===== src/rtl/slice_subtractor_16_pkg.sv =====
// Shared constants and state encoding for the slice-serial 16-bit subtractor.
package slice_subtractor_16_pkg;
  localparam int WIDTH      = 16;
  localparam int SLICE_W    = 4;
  localparam int NUM_SLICES = 4;

  typedef enum logic [1:0] {
    IDLE = 2'd0,
    RUN  = 2'd1,
    DONE = 2'd2
  } state_t;
endpackage


===== src/rtl/slice_subtractor_16_if.sv =====
// Request/result bundle for slice_subtractor_16; the master drives operands, the slave returns results.
interface slice_subtractor_16_if;
  import slice_subtractor_16_pkg::*;

  logic             start;
  logic [WIDTH-1:0] a;
  logic [WIDTH-1:0] b;
  logic             bin;
  logic             busy;
  logic             done;
  logic [WIDTH-1:0] diff;
  logic             bout;
  logic             zero;
  logic             ovf;

  modport master (output start, a, b, bin, input busy, done, diff, bout, zero, ovf);
  modport slave  (input start, a, b, bin, output busy, done, diff, bout, zero, ovf);
endinterface


===== src/rtl/slice_subtractor_16_sub4_slice.sv =====
// Combinational 4-bit subtract-with-borrow: o_d = i_x - i_y - i_bi, o_bo set on underflow.
module sub4_slice
  import slice_subtractor_16_pkg::*;
(
  input  logic [SLICE_W-1:0] i_x,
  input  logic [SLICE_W-1:0] i_y,
  input  logic               i_bi,
  output logic [SLICE_W-1:0] o_d,
  output logic               o_bo
);
  logic [SLICE_W:0] w_full;

  // One extra bit catches the wrap below zero, which is exactly the borrow-out.
  assign w_full = {1'b0, i_x} - {1'b0, i_y} - {{SLICE_W{1'b0}}, i_bi};
  assign o_d    = w_full[SLICE_W-1:0];
  assign o_bo   = w_full[SLICE_W];
endmodule


===== src/rtl/slice_subtractor_16.sv =====
// Slice-serial 16-bit subtractor: one 4-bit slice per clock through a single shared sub4_slice.
// Optional flag outputs (zero, ovf) are enabled by defining SLICE_SUB_FLAGS_EN.
module slice_subtractor_16
  import slice_subtractor_16_pkg::*;
(
  input  logic                  clk,
  input  logic                  rst_n,
  slice_subtractor_16_if.slave  bus
);
  localparam int ACC_W = WIDTH - SLICE_W;

  state_t             r_state;
  logic [1:0]         r_cnt;
  logic [WIDTH-1:0]   r_a;
  logic [WIDTH-1:0]   r_b;
  logic               r_borrow;
  logic [ACC_W-1:0]   r_acc;
  logic [WIDTH-1:0]   r_diff;
  logic               r_bout;
  logic               r_zero;
  logic               r_ovf;
  logic               r_busy;
  logic               r_done;

  logic [SLICE_W-1:0] w_x;
  logic [SLICE_W-1:0] w_y;
  logic [SLICE_W-1:0] w_d;
  logic               w_bo;
  logic [WIDTH-1:0]   w_diffFull;
  logic               w_zeroNext;
  logic               w_ovfNext;

  assign w_x = r_a[{r_cnt, 2'b00} +: SLICE_W];
  assign w_y = r_b[{r_cnt, 2'b00} +: SLICE_W];

  sub4_slice u_slice (
    .i_x  (w_x),
    .i_y  (w_y),
    .i_bi (r_borrow),
    .o_d  (w_d),
    .o_bo (w_bo)
  );

  // Only meaningful on the final slice, when w_d is the top nibble.
  assign w_diffFull = {w_d, r_acc};

`ifdef SLICE_SUB_FLAGS_EN
  assign w_zeroNext = (w_diffFull == '0);
  assign w_ovfNext  = (r_a[WIDTH-1] != r_b[WIDTH-1]) && (w_diffFull[WIDTH-1] != r_a[WIDTH-1]);
`else
  assign w_zeroNext = 1'b0;
  assign w_ovfNext  = 1'b0;
`endif

  always_ff @(posedge clk or negedge rst_n) begin
    if (!rst_n) begin
      r_state  <= IDLE;
      r_cnt    <= 2'd0;
      r_a      <= '0;
      r_b      <= '0;
      r_borrow <= 1'b0;
      r_acc    <= '0;
      r_diff   <= '0;
      r_bout   <= 1'b0;
      r_zero   <= 1'b0;
      r_ovf    <= 1'b0;
      r_busy   <= 1'b0;
      r_done   <= 1'b0;
    end else begin
      case (r_state)
        IDLE, DONE: begin
          r_done <= 1'b0;
          if (bus.start) begin
            r_a      <= bus.a;
            r_b      <= bus.b;
            r_borrow <= bus.bin;
            r_cnt    <= 2'd0;
            r_acc    <= '0;
            r_busy   <= 1'b1;
            r_state  <= RUN;
          end else begin
            r_busy  <= 1'b0;
            r_state <= IDLE;
          end
        end
        RUN: begin
          r_borrow <= w_bo;
          r_cnt    <= r_cnt + 2'd1;
          // Lower nibbles stay private in r_acc; diff only changes on the final slice.
          case (r_cnt)
            2'd0: r_acc[3:0]  <= w_d;
            2'd1: r_acc[7:4]  <= w_d;
            2'd2: r_acc[11:8] <= w_d;
            default: begin
              r_diff  <= w_diffFull;
              r_bout  <= w_bo;
              r_zero  <= w_zeroNext;
              r_ovf   <= w_ovfNext;
              r_busy  <= 1'b0;
              r_done  <= 1'b1;
              r_state <= DONE;
            end
          endcase
        end
        default: begin
          r_busy  <= 1'b0;
          r_done  <= 1'b0;
          r_state <= IDLE;
        end
      endcase
    end
  end

  assign bus.busy = r_busy;
  assign bus.done = r_done;
  assign bus.diff = r_diff;
  assign bus.bout = r_bout;
  assign bus.zero = r_zero;
  assign bus.ovf  = r_ovf;
endmodule


===== src/flat_wrapper.sv =====
// flat-port wrapper written by rule: the top's interface ports become plain ports
module slice_subtractor_16_flat import slice_subtractor_16_pkg::*;
  (clk, rst_n, bus_start, bus_a, bus_b, bus_bin, bus_busy, bus_done, bus_diff, bus_bout, bus_zero, bus_ovf);
  slice_subtractor_16_if bus_i ();
  input  logic clk;
  input  logic rst_n;
  input wire logic [$bits(bus_i.start)-1:0] bus_start;
  input wire logic [$bits(bus_i.a)-1:0] bus_a;
  input wire logic [$bits(bus_i.b)-1:0] bus_b;
  input wire logic [$bits(bus_i.bin)-1:0] bus_bin;
  output wire logic [$bits(bus_i.busy)-1:0] bus_busy;
  output wire logic [$bits(bus_i.done)-1:0] bus_done;
  output wire logic [$bits(bus_i.diff)-1:0] bus_diff;
  output wire logic [$bits(bus_i.bout)-1:0] bus_bout;
  output wire logic [$bits(bus_i.zero)-1:0] bus_zero;
  output wire logic [$bits(bus_i.ovf)-1:0] bus_ovf;
  assign bus_i.start = bus_start;
  assign bus_i.a = bus_a;
  assign bus_i.b = bus_b;
  assign bus_i.bin = bus_bin;
  assign bus_busy = bus_i.busy;
  assign bus_done = bus_i.done;
  assign bus_diff = bus_i.diff;
  assign bus_bout = bus_i.bout;
  assign bus_zero = bus_i.zero;
  assign bus_ovf = bus_i.ovf;
  slice_subtractor_16 u_core (.clk(clk), .rst_n(rst_n), .bus(bus_i));
endmodule

===== config.mk =====
export PLATFORM = asap7
export DESIGN_NAME = slice_subtractor_16_flat
export DESIGN_NICKNAME = d
export VERILOG_FILES = /design/src/rtl/slice_subtractor_16_pkg.sv /design/src/rtl/slice_subtractor_16_if.sv /design/src/rtl/slice_subtractor_16_sub4_slice.sv /design/src/rtl/slice_subtractor_16.sv /design/src/flat_wrapper.sv
export SDC_FILE = /design/constraint.sdc
export NUM_CORES = 1
export LEC_CHECK = 0
export BUFFER_PORTS_ARGS = -buffer_cell BUFx2_ASAP7_75t_R
export CORE_MARGIN = 1.2
export CORE_UTILIZATION = 53
export CORNER = BC
export CTS_BUF_LIST = BUFx8_ASAP7_75t_R
export CTS_CLUSTER_DIAMETER = 25
export DETAILED_ROUTE_END_ITERATION = 10
export PLACE_DENSITY = 0.75
export SYNTH_ARGS = -nofsm -noshare
export SYNTH_HDL_FRONTEND = slang
export SYNTH_SLANG_ARGS = --single-unit
export TNS_END_PERCENT = 20

===== constraint.sdc =====
# times in ps, capacitances in fF
create_clock -name clk -period 270 [get_ports clk]
set_input_delay 13.5 -clock clk [delete_from_list [all_inputs] [get_ports clk]]
set_output_delay 13.5 -clock clk [all_outputs]
set_load 2 [all_outputs]

==> flow_summary.ini, run 1 <==
[routing]
first_iter_violations = 92
route.detailed.drc = 0
wirelength_um = 872
drtPass1Iterations = 4
wire_per_inst_um = 1.527
drtAntennaViolNets = 0
viasPerCell = 5.884
vias = 3360

[logic_synthesis]
synth_cell_types = 30
synth-main-ff-cell = DFFASRHQNx1
yosysTopAreaCell = DFFASRHQNx1
synth_top_cells_by_count = 66 x DFFASRHQNx1, 46 x AO21x1, 42 x INVx1
yosysMostFrequentCell = DFFASRHQNx1
async_reset_ff_share_pct = 100.0
seq_area_frac_synth_pct = 53.28
yosys-top-cells-area = DFFASRHQNx1 53%, AO21x1 8.6%, NOR2x1 6.9%
synth_area_per_cell_sq_um = 0.1496
synthCells = 314
syn_area_sq_um = 46.96
yosys.area.top_type_share_pct = 53.28
yosysWarningCount = 1
ys_seq_elements = 66

[worst_setup_path]
r2r-end = u_core.r_acc[11]
crit_path_frequent_cell = FAx1
endpoint_kind = register
path_max_fanout = 13
r2r_slack_ps = 10
startpoint = u_core.r_cnt[1]
r2r_cells = 11
cp_data_arrival_time_ps = 286
cp_slowest_cell = DFFASRHQNx1
critPathMaxStageDelay_ps = 46
worstPathRequired_ps = 295
r2r_start = u_core.r_cnt[1]
crit_chain = BUFx6f -> AND2x2 -> AO21x1 -> OR2x2 -> OA21x2 -> FAx1 -> INVx1 -> FAx1 -> MAJx2 -> XNOR2x1 -> AO32x1
crit_type = register to register
startpoint_type = register

[global_route]
grt_pass1_wl_mm = 1.478
grt_pass1_vias = 3314
grt_max_degree = 67
track_usage_pct = 8.111
grt_overflow = 0

[clock_tree]
htree_levels = 3
root_buffer = BUFx8
path_clk_slew_ps = 11
cts-resized-gates = 0
numCtsBuffers = 9
cts_tree = done
clockBufferDepth = 2
numClockSinks = 66
worstSkewPairLatency_ps = 40

[place]
globalplace.congestion = 0.5351
dp_slack_ps = 5.126
dp.cells = 492
port_buffers = 54
dp_hpwl_um = 598.2

[sta]
max_slew_margin_pct = 25.65
rsz0062_at_grt = false
tightest_slew_ps = 237.9
setup_slack_ps = 9.530
slew_violations = 0
period_share_pct = 96.47
report.final.setup_viol = 0
period_needed_ps = 260.5
fmax_mhz = 3839
hold_violations = 0
fin_skew_ps = 2.705

[final_layout]
drive_gt1_share_pct = 38.77
seqCellArea_sq_um = 25.02
final_net_count = 538
diodes = 0
multi_input_area_sq_um = 18.21
fillers = 443
areaGrowthSynthToFinish_pct = 31.11
fin_cells = 571

[die]
rows = 34
coreArea_sq_um = 85.76
die-area_sq_um = 139.5
die_height_um = 11.81
die_w_um = 11.81
start_util_pct = 54.76
top_level_ports = 57

[flow_run]
drv_cap = 0

[min_path]
min_to = u_core.r_borrow
hp-class = primary input to register
min_path_cells = 3
min-delay-start = bus_start

[outcome]
status = completed

[power_and_ir_drop]
max-vdd-ir-drop_uv = 12820
power.density_mw_per_mm2 = 37250
static-leakage-power_nw = 28.05
power.total_w = 0.002294
[layout by cell type (no fill, tap or decap), types with 4 or more instances in the layout]
master and instances:
BUFx8 9, NOR2x1 37, NAND2x1 23, DFFASRHQNx1 66, BUFx2 118, AND2x2 11
OAI21x1 5, OR2x2 8, INVx1 43, INVx2 4, OA21x2 17, AND3x1 4
AO32x1 5, BUFx3 10, TIEHIx1 66, AO22x1 4, OA211x2 8, AO21x1 46
[logic make-up (layout without fill, tap and decap cells)]
group           Yosys count  in the layout  synth area share [%]
compound gates           92             92                 20.55
simple gates             84             84                 15.65
flops                    66             66                 53.28
buf+inv                  63            186                 7.762
xor+xnor                  4              4                 1.428
fa+ha+maj                 3              3                 1.149
other cells               2             68                0.1863
[layout make-up]
type                       count  share of cell area, %
multi-input combinational    183                  29.58
tap                           68                  3.220
sequential                    66                  40.63
timing repair buffer         129                  15.63
inverter                      43                  3.078
clock inverter                 5                 0.4736
clock buffer                   9                  2.557
tie                           68                  4.831
[repair_timing]
action                                  4_1_cts  5_1_grt
hold buffers                                 64        0
setup buffers                                 0        1
endpoints found under the setup margin        0        4
endpoints found under the hold margin        32        0
[per-stage QoR]
stage | hold WS (ps) | cell area, sq um | TNS [ps] | utilization, %
6_report | 3.965 | 61.57 | 0 | 71.80
5_1_grt | 3.250 | 61.57 | 0 | 71.80
4_1_cts | 3.353 | 61.48 | 0 | 71.69
3_5_place_dp | 28.34 | 54.95 | 0 | 64.08
3_3_place_gp | 28.20 | 54.95 | 0 | 64.08
2_1_floorplan | -3.404 | 49.92 | -0.4563 | -
[worst max-delay path by stage]
stage          cells after the start  slack [ps]               end
2_1_floorplan                     12        -0.5  u_core.r_acc[11]
4_1_cts                           11           3  u_core.r_acc[11]
6_report                          11          10  u_core.r_acc[11]
3_5_place_dp                      11           5  u_core.r_acc[11]
5_1_grt                           11           2  u_core.r_acc[11]
3_3_place_gp                      11          10  u_core.r_acc[11]
[report_power, final]
part	switching (W)	internal (W)	leakage [nW]
Combinational	0.000617	0.000648	19.0
Sequential	0.000124	0.000617	7.55
Clock	0.000132	0.000156	1.53
Total	0.000872	0.00142	28.0
[state kept, by name (all words and copies together), names as in the netlist]
signal           cells
u_core.r_b          16
u_core.r_borrow      1
u_core.r_state       1
u_core.bus.busy      1
u_core.r_a          16
u_core.bus.bout      1
u_core.r_acc        12
u_core.bus.diff     16
u_core.r_cnt         2
[routing by layer]
layer / global-route usage [%] / up-vias / wire (um)
M1: - / 1300 / -
M2: 18.01 / 1852 / 325
M3: 16.67 / 173 / 445
M4: 2.488 / 35 / 70
M5: 2.660 / 0 / 30
M6: 0 / 0 / 0
M7: 0 / - / 0
[critical path: cells and delay by family, from the launching register on]
family	cells	cell delay [ps]
AO/OA/AOI/OAI	3	49
buffers and inverters	2	34
flip-flops	1	46
XOR/XNOR	1	20
AND/OR/NAND/NOR	2	31
adder cells (fa/ha/maj)	3	65
No activity file was read; power rests on OpenSTA's default activity.
==> run 2, diff against run 1 <==
==> constraint.sdc (replaced) <==
# times in ps, capacitances in fF
create_clock -name clk -period 230 [get_ports clk]
set_input_delay 11.5 -clock clk [delete_from_list [all_inputs] [get_ports clk]]
set_output_delay 11.5 -clock clk [all_outputs]
set_load 2 [all_outputs]
==> run 2 against run 1 <==
The run now ends with negative setup slack unresolved; final area rose by 2.7%; largest cell class unchanged; register-to-register slack got worse by 27 ps; worst setup slack lost 27 ps; non-clock buffer count increased by 13; sequential share of layout area down 1.1 points; total power up 22%; global-route usage grew 0.080 points; flip-flop and latch count unchanged; die area stayed put.
==> flow_summary.ini, run 2 (same netlist as run 1, synthesis figures left out) <==
[outcome]
status = complete, but fails checks
violations = negative setup slack

[routing]
first_iter_violations = 125
wl_m4_um = 77
wire_per_inst_um = 1.519
drtAntennaViolNets = 0
wl_m3_um = 468
vias = 3386
route.detailed.drc = 0
wirelength_um = 890
viasPerCell = 5.778
wl_m2_um = 318
drtPass1Iterations = 2

[final_layout]
multi_input_area_sq_um = 18.34
drive_gt1_share_pct = 40.73
final_net_count = 551
fillers = 467
fin_cells = 586
final_core_util_pct = 73.72
final_cell_mix = 120 x BUFx2, 66 x DFFASRHQNx1, 66 x TIEHIx1
areaGrowthSynthToFinish_pct = 34.62
diodes = 0
final_common_cell = BUFx2
seqCellArea_sq_um = 25.02

[worst_setup_path]
crit_chain = BUFx3 -> AND2x4 -> AO21x1 -> OR2x2 -> OA21x2 -> FAx1 -> INVx1 -> FAx1 -> MAJx2 -> XNOR2x1 -> OA21x2
worstPathRequired_ps = 256
endpoint_kind = register
cp_data_arrival_time_ps = 274
r2r_cells = 11
startpoint_type = register
path_max_fanout = 4
crit_family = adder cells
critPathMaxStageDelay_ps = 42
worst-path-stages = 11
cp_slowest_cell = DFFASRHQNx1
crit_type = register to register
cp_num_buf_inv = 2

[die]
start_util_pct = 54.76
coreArea_sq_um = 85.76
top_level_ports = 57
die_height_um = 11.81
die-area_sq_um = 139.5
rows = 34
die_w_um = 11.81

[clock_tree]
numCtsBuffers = 9
cts_tree = done
root_buffer = BUFx8
path_clk_slew_ps = 11
clockBufferDepth = 2
worstSkewPairLatency_ps = 41
numClockSinks = 66
htree_levels = 3

[place]
globalplace.congestion = 0.5540
port_buffers = 54
dp_hpwl_um = 616.9
dp.cells = 503

[sta]
fmax_mhz = 4042
fin_skew_ps = 3.439
period_share_pct = 107.6
setup_slack_ps = -17.38
hold_violations = 0
rsz0062_at_grt = true
max_slew_margin_pct = 47.57
report.final.setup_viol = 12
slew_violations = 0
tightest_slew_ps = 167.8
period_needed_ps = 247.4

[power_and_ir_drop]
max-vdd-ir-drop_uv = 13500
static-leakage-power_nw = 29.64
power.density_mw_per_mm2 = 44160

[global_route]
grt_pass1_vias = 3321
grt_pass1_wl_mm = 1.485
grt_max_degree = 67
track_usage_pct = 8.191
grt_overflow = 0

[min_path]
hp-class = primary input to register
min_path_cells = 3

[flow_run]
drv_cap = 0
-- run 2: report_power, final --
group          internal, W  total [W]  switching (W)
combinational     0.000820    0.00155       0.000733
sequential        0.000723   0.000868       0.000145
clock             0.000206   0.000371       0.000166
total              0.00175    0.00279        0.00104
-- run 2: worst register-to-register path, stage by stage, from the launching register on --
cell and delay (ps):
DFFASRHQNx1 42, BUFx3 19, AND2x4 13, AO21x1 15, OR2x2 16, OA21x2 14
FAx1 15, INVx1 13, FAx1 21, MAJx2 26, XNOR2x1 21, OA21x2 20
-- run 2: final cells by class --
| type | instances | share of cell area (%) |
|---|---|---|
| tie cells | 68 | 4.705 |
| flip-flops and latches | 66 | 39.58 |
| clock buffers | 10 | 2.768 |
| clock inverters | 6 | 0.6227 |
| well taps | 68 | 3.137 |
| repair buffers | 142 | 17.16 |
| inverters | 43 | 3.021 |
| multi-input cells | 183 | 29.01 |
-- run 2: routing by layer --
| layer | track usage [%] | part of all wire, % | up-vias |
|---|---|---|---|
| M7 | 0 | 0 | - |
| M1 | - | - | 1328 |
| M6 | 0 | 0 | 0 |
| M5 | 2.271 | 2.9 | 0 |
| M4 | 3.356 | 8.7 | 30 |
| M2 | 17.04 | 36 | 1867 |
| M3 | 17.43 | 53 | 161 |
-- run 2: repair_timing --
item | in CTS | in global routing
resized for setup | 1 | 3
setup endpoints to repair | 14 | 14
setup buffers | 1 | 0
gates cloned | 0 | 0
endpoints found under the hold margin | 98 | 6
hold buffers | 65 | 1
pin swaps | 6 | 0
-- run 2: metrics by stage --
step                      setup TNS [ps]  power, W  worst slack, ps  hold slack [ps]  instance area (sq um)
after floorplan                   -326.3  0.002086           -38.08           -5.404                  50.10
after global placement            -166.5  0.002373           -19.90            26.17                  56.03
after detailed placement          -211.8  0.002390           -23.87            26.35                  56.03
after CTS                         -139.9  0.002790           -17.17           0.5873                  63.06
after global routing              -231.1  0.002892           -24.23           0.1038                  63.22
final                             -144.8  0.002792           -17.38           0.6622                  63.22
-- run 2: final timing paths --
check,startpoint,slack (ps),end
worst min-delay path,bus_start,0.7,u_core.r_borrow
max in group asynchronous,rst_n,170,u_core.bus.diff[15]
worst max-delay path,u_core.r_cnt[1],-17,u_core.bus.diff[15]
min in group asynchronous,rst_n,2,u_core.r_acc[0]
worst min register to register,u_core.r_acc[1],40,u_core.r_acc[1]
worst max register to register,u_core.r_cnt[1],-17,u_core.bus.diff[15]
==> run 3, diff against run 2 <==
--- a/config.mk
+++ b/config.mk
@@ -5,13 +5,13 @@
 export SDC_FILE = /design/constraint.sdc
 export NUM_CORES = 1
 export LEC_CHECK = 0
-export BUFFER_PORTS_ARGS = -buffer_cell BUFx2_ASAP7_75t_R
 export CORE_MARGIN = 1.2
-export CORE_UTILIZATION = 53
+export CORE_UTILIZATION = 58
 export CORNER = BC
 export CTS_BUF_LIST = BUFx8_ASAP7_75t_R
 export CTS_CLUSTER_DIAMETER = 25
 export DETAILED_ROUTE_END_ITERATION = 10
+export DONT_BUFFER_PORTS = 1
 export PLACE_DENSITY = 0.75
 export SYNTH_ARGS = -nofsm -noshare
 export SYNTH_HDL_FRONTEND = slang
==> run 3 against run 2 <==
The flow still finishes with violations (negative setup slack); final area shrank 2.1%; wire length is 3.0% higher; critical path depth shrank 1; highest routed layer unchanged; clock-buffer cell count is 4 higher; total power rose by 4.0%; critical endpoint unchanged; via count decreased by 1.5%; register-to-register slack got worse by 8 ps; maximum frequency is 3.1% lower; non-clock buffer count decreased by 19; utilization grew 6.7 points; largest power group unchanged.
==> flow_summary.ini, run 3 (same netlist as run 1, synthesis figures left out) <==
[worst_setup_path]
cp_num_buf_inv = 2
crit_family = adder cells
worstPathRequired_ps = 256
crit_type = register to register
cp_slowest_cell = DFFASRHQNx1
path_max_fanout = 6
startpoint_type = register
crit_chain = BUFx3 -> AND2x4 -> AO21x1 -> OA21x2 -> FAx1 -> INVx1 -> FAx1 -> MAJx2 -> XNOR2x1 -> OA21x2
endpoint_kind = register
critPathMaxStageDelay_ps = 50
cp_data_arrival_time_ps = 281

[routing]
drtPass1Iterations = 4
viasPerCell = 5.925
vias = 3336
route.detailed.drc = 0
wire_per_inst_um = 1.629
drtAntennaViolNets = 0
first_iter_violations = 72
wirelength_um = 917

[die]
die_w_um = 11.40
die-area_sq_um = 129.9
die_height_um = 11.40
coreArea_sq_um = 76.98
start_util_pct = 61.00
rows = 32
top_level_ports = 57

[clock_tree]
htree_levels = 3
numCtsBuffers = 9
worstSkewPairLatency_ps = 40
numClockSinks = 66
root_buffer = BUFx8
cts_tree = done
clockBufferDepth = 2
path_clk_slew_ps = 11

[final_layout]
fin_cells = 563
diodes = 0
final_common_cell = BUFx2
final_cell_mix = 100 x BUFx2, 66 x DFFASRHQNx1, 66 x TIEHIx1
fillers = 339
final_net_count = 532
drive_gt1_share_pct = 38.48
areaGrowthSynthToFinish_pct = 31.79
final_core_util_pct = 80.40

[sta]
hold_violations = 0
rsz0062_at_grt = true
finalHoldWorstSlack_ps = 6.684
max_slew_margin_pct = 33.93
tightest_slew_ps = 211.4
fin_setup_tns_ps = -280.0
period_share_pct = 111.0
period_needed_ps = 255.2
setup_slack_ps = -25.22
fmax_mhz = 3918
fin_skew_ps = 2.270
report.final.setup_viol = 14
slew_violations = 0

[place]
dp.cells = 446
globalplace.congestion = 0.5537
port_buffers = 0
dp_hpwl_um = 572.8
dp_slack_ps = -25.79

[power_and_ir_drop]
sequentialPowerShare_pct = 29.9
max-vdd-ir-drop_uv = 14180
p_int_w = 0.001854
power.density_mw_per_mm2 = 46930
static-leakage-power_nw = 28.76
p_comb_share_pct = 55.4
p_switching_w = 0.001051
sw_frac_of_total_pct = 36.18
pwr-share-clk_pct = 14.8

[global_route]
grt_overflow = 0
grt_pass1_vias = 3263
track_usage_pct = 9.395
grt_pass1_wl_mm = 1.533
grt_max_degree = 67

[flow_run]
drv_cap = 0

[outcome]
status = complete, but fails checks
violations = negative setup slack

[min_path]
hp-class = primary input to register
==> run 3: cell types whose count changed in the layout (fill, tap and decap cells not counted) <==
cell	delta
INVx4	-2
BUFx3	+4
AND2x4	-1
AND2x2	+1
BUFx8	+4
INVx3	-1
BUFx2	-20
BUFx6f	-3
INVx2	-1
==> run 3: stage by stage <==
step	area [sq um]	total power, W
final	61.89	0.002905
after floorplan	50.10	0.002086
after detailed placement	51.95	0.002298
after global placement	51.95	0.002285
after CTS	61.73	0.002887
after global routing	61.89	0.003007
==> run 3: tightest hold or removal path, cell delays in order <==
cell,delay [ps]
AND2x2,15
NOR2x1,12
AO21x1,18
==> run 3: layer usage <==
metal / wire length (um) / track usage, % / part of all wire [%] / up-vias
M2: 318 / 20.07 / 35 / 1796
M1: - / - / - / 1290
M6: 0 / 0 / 0 / 0
M7: 0 / 0 / 0 / -
M5: 38 / 3.649 / 4.1 / 0
M3: 469 / 19.19 / 51 / 210
M4: 90 / 3.048 / 9.8 / 40
==> run 3: layout make-up <==
type                            instances  area (sq um)  share of cell area, %
Clock inverter                          2        0.1021                 0.1649
Inverter                               43         1.895                  3.062
Sequential cell                        66         25.02                  40.42
Tap cell                               64         1.866                  3.015
Tie cell                               68         2.974                  4.806
Clock buffer                           14         2.449                  3.958
Timing Repair Buffer                  123         9.302                  15.03
Multi-Input combinational cell        183         18.28                  29.54
==> run 3: final timing paths <==
check	endpoint	depth (start not counted)	slack [ps]	from
min reg2reg	u_core.r_acc[0]	1	40	u_core.r_acc[0]
max	u_core.bus.diff[15]	10	-25	u_core.r_cnt[1]
min in group asynchronous	u_core.r_b[10]	1	17	rst_n
max in group asynchronous	u_core.bus.diff[0]	1	176	rst_n
max reg2reg	u_core.bus.diff[15]	10	-25	u_core.r_cnt[1]
min	u_core.r_cnt[0]	3	7	bus_start
==> run 3: timing repair <==
action                     4_1_cts  5_1_grt
hold buffers                    99        1
resized for setup                1        0
pin swaps                        4        0
cloned                           0        0
setup endpoints to repair       14       14
setup buffers                    0        1
hold endpoints to repair        99        1
==> run 3: power by group through the flow <==
stage	combinational [W]	sequential [W]	clock, W
3_5_place_dp	0.00143	0.000873	0
4_1_cts	0.00159	0.000867	0.000431
2_1_floorplan	0.00123	0.000856	0
3_3_place_gp	0.00141	0.000872	0
6_report	0.00161	0.000867	0.000429
5_1_grt	0.00168	0.000880	0.000445
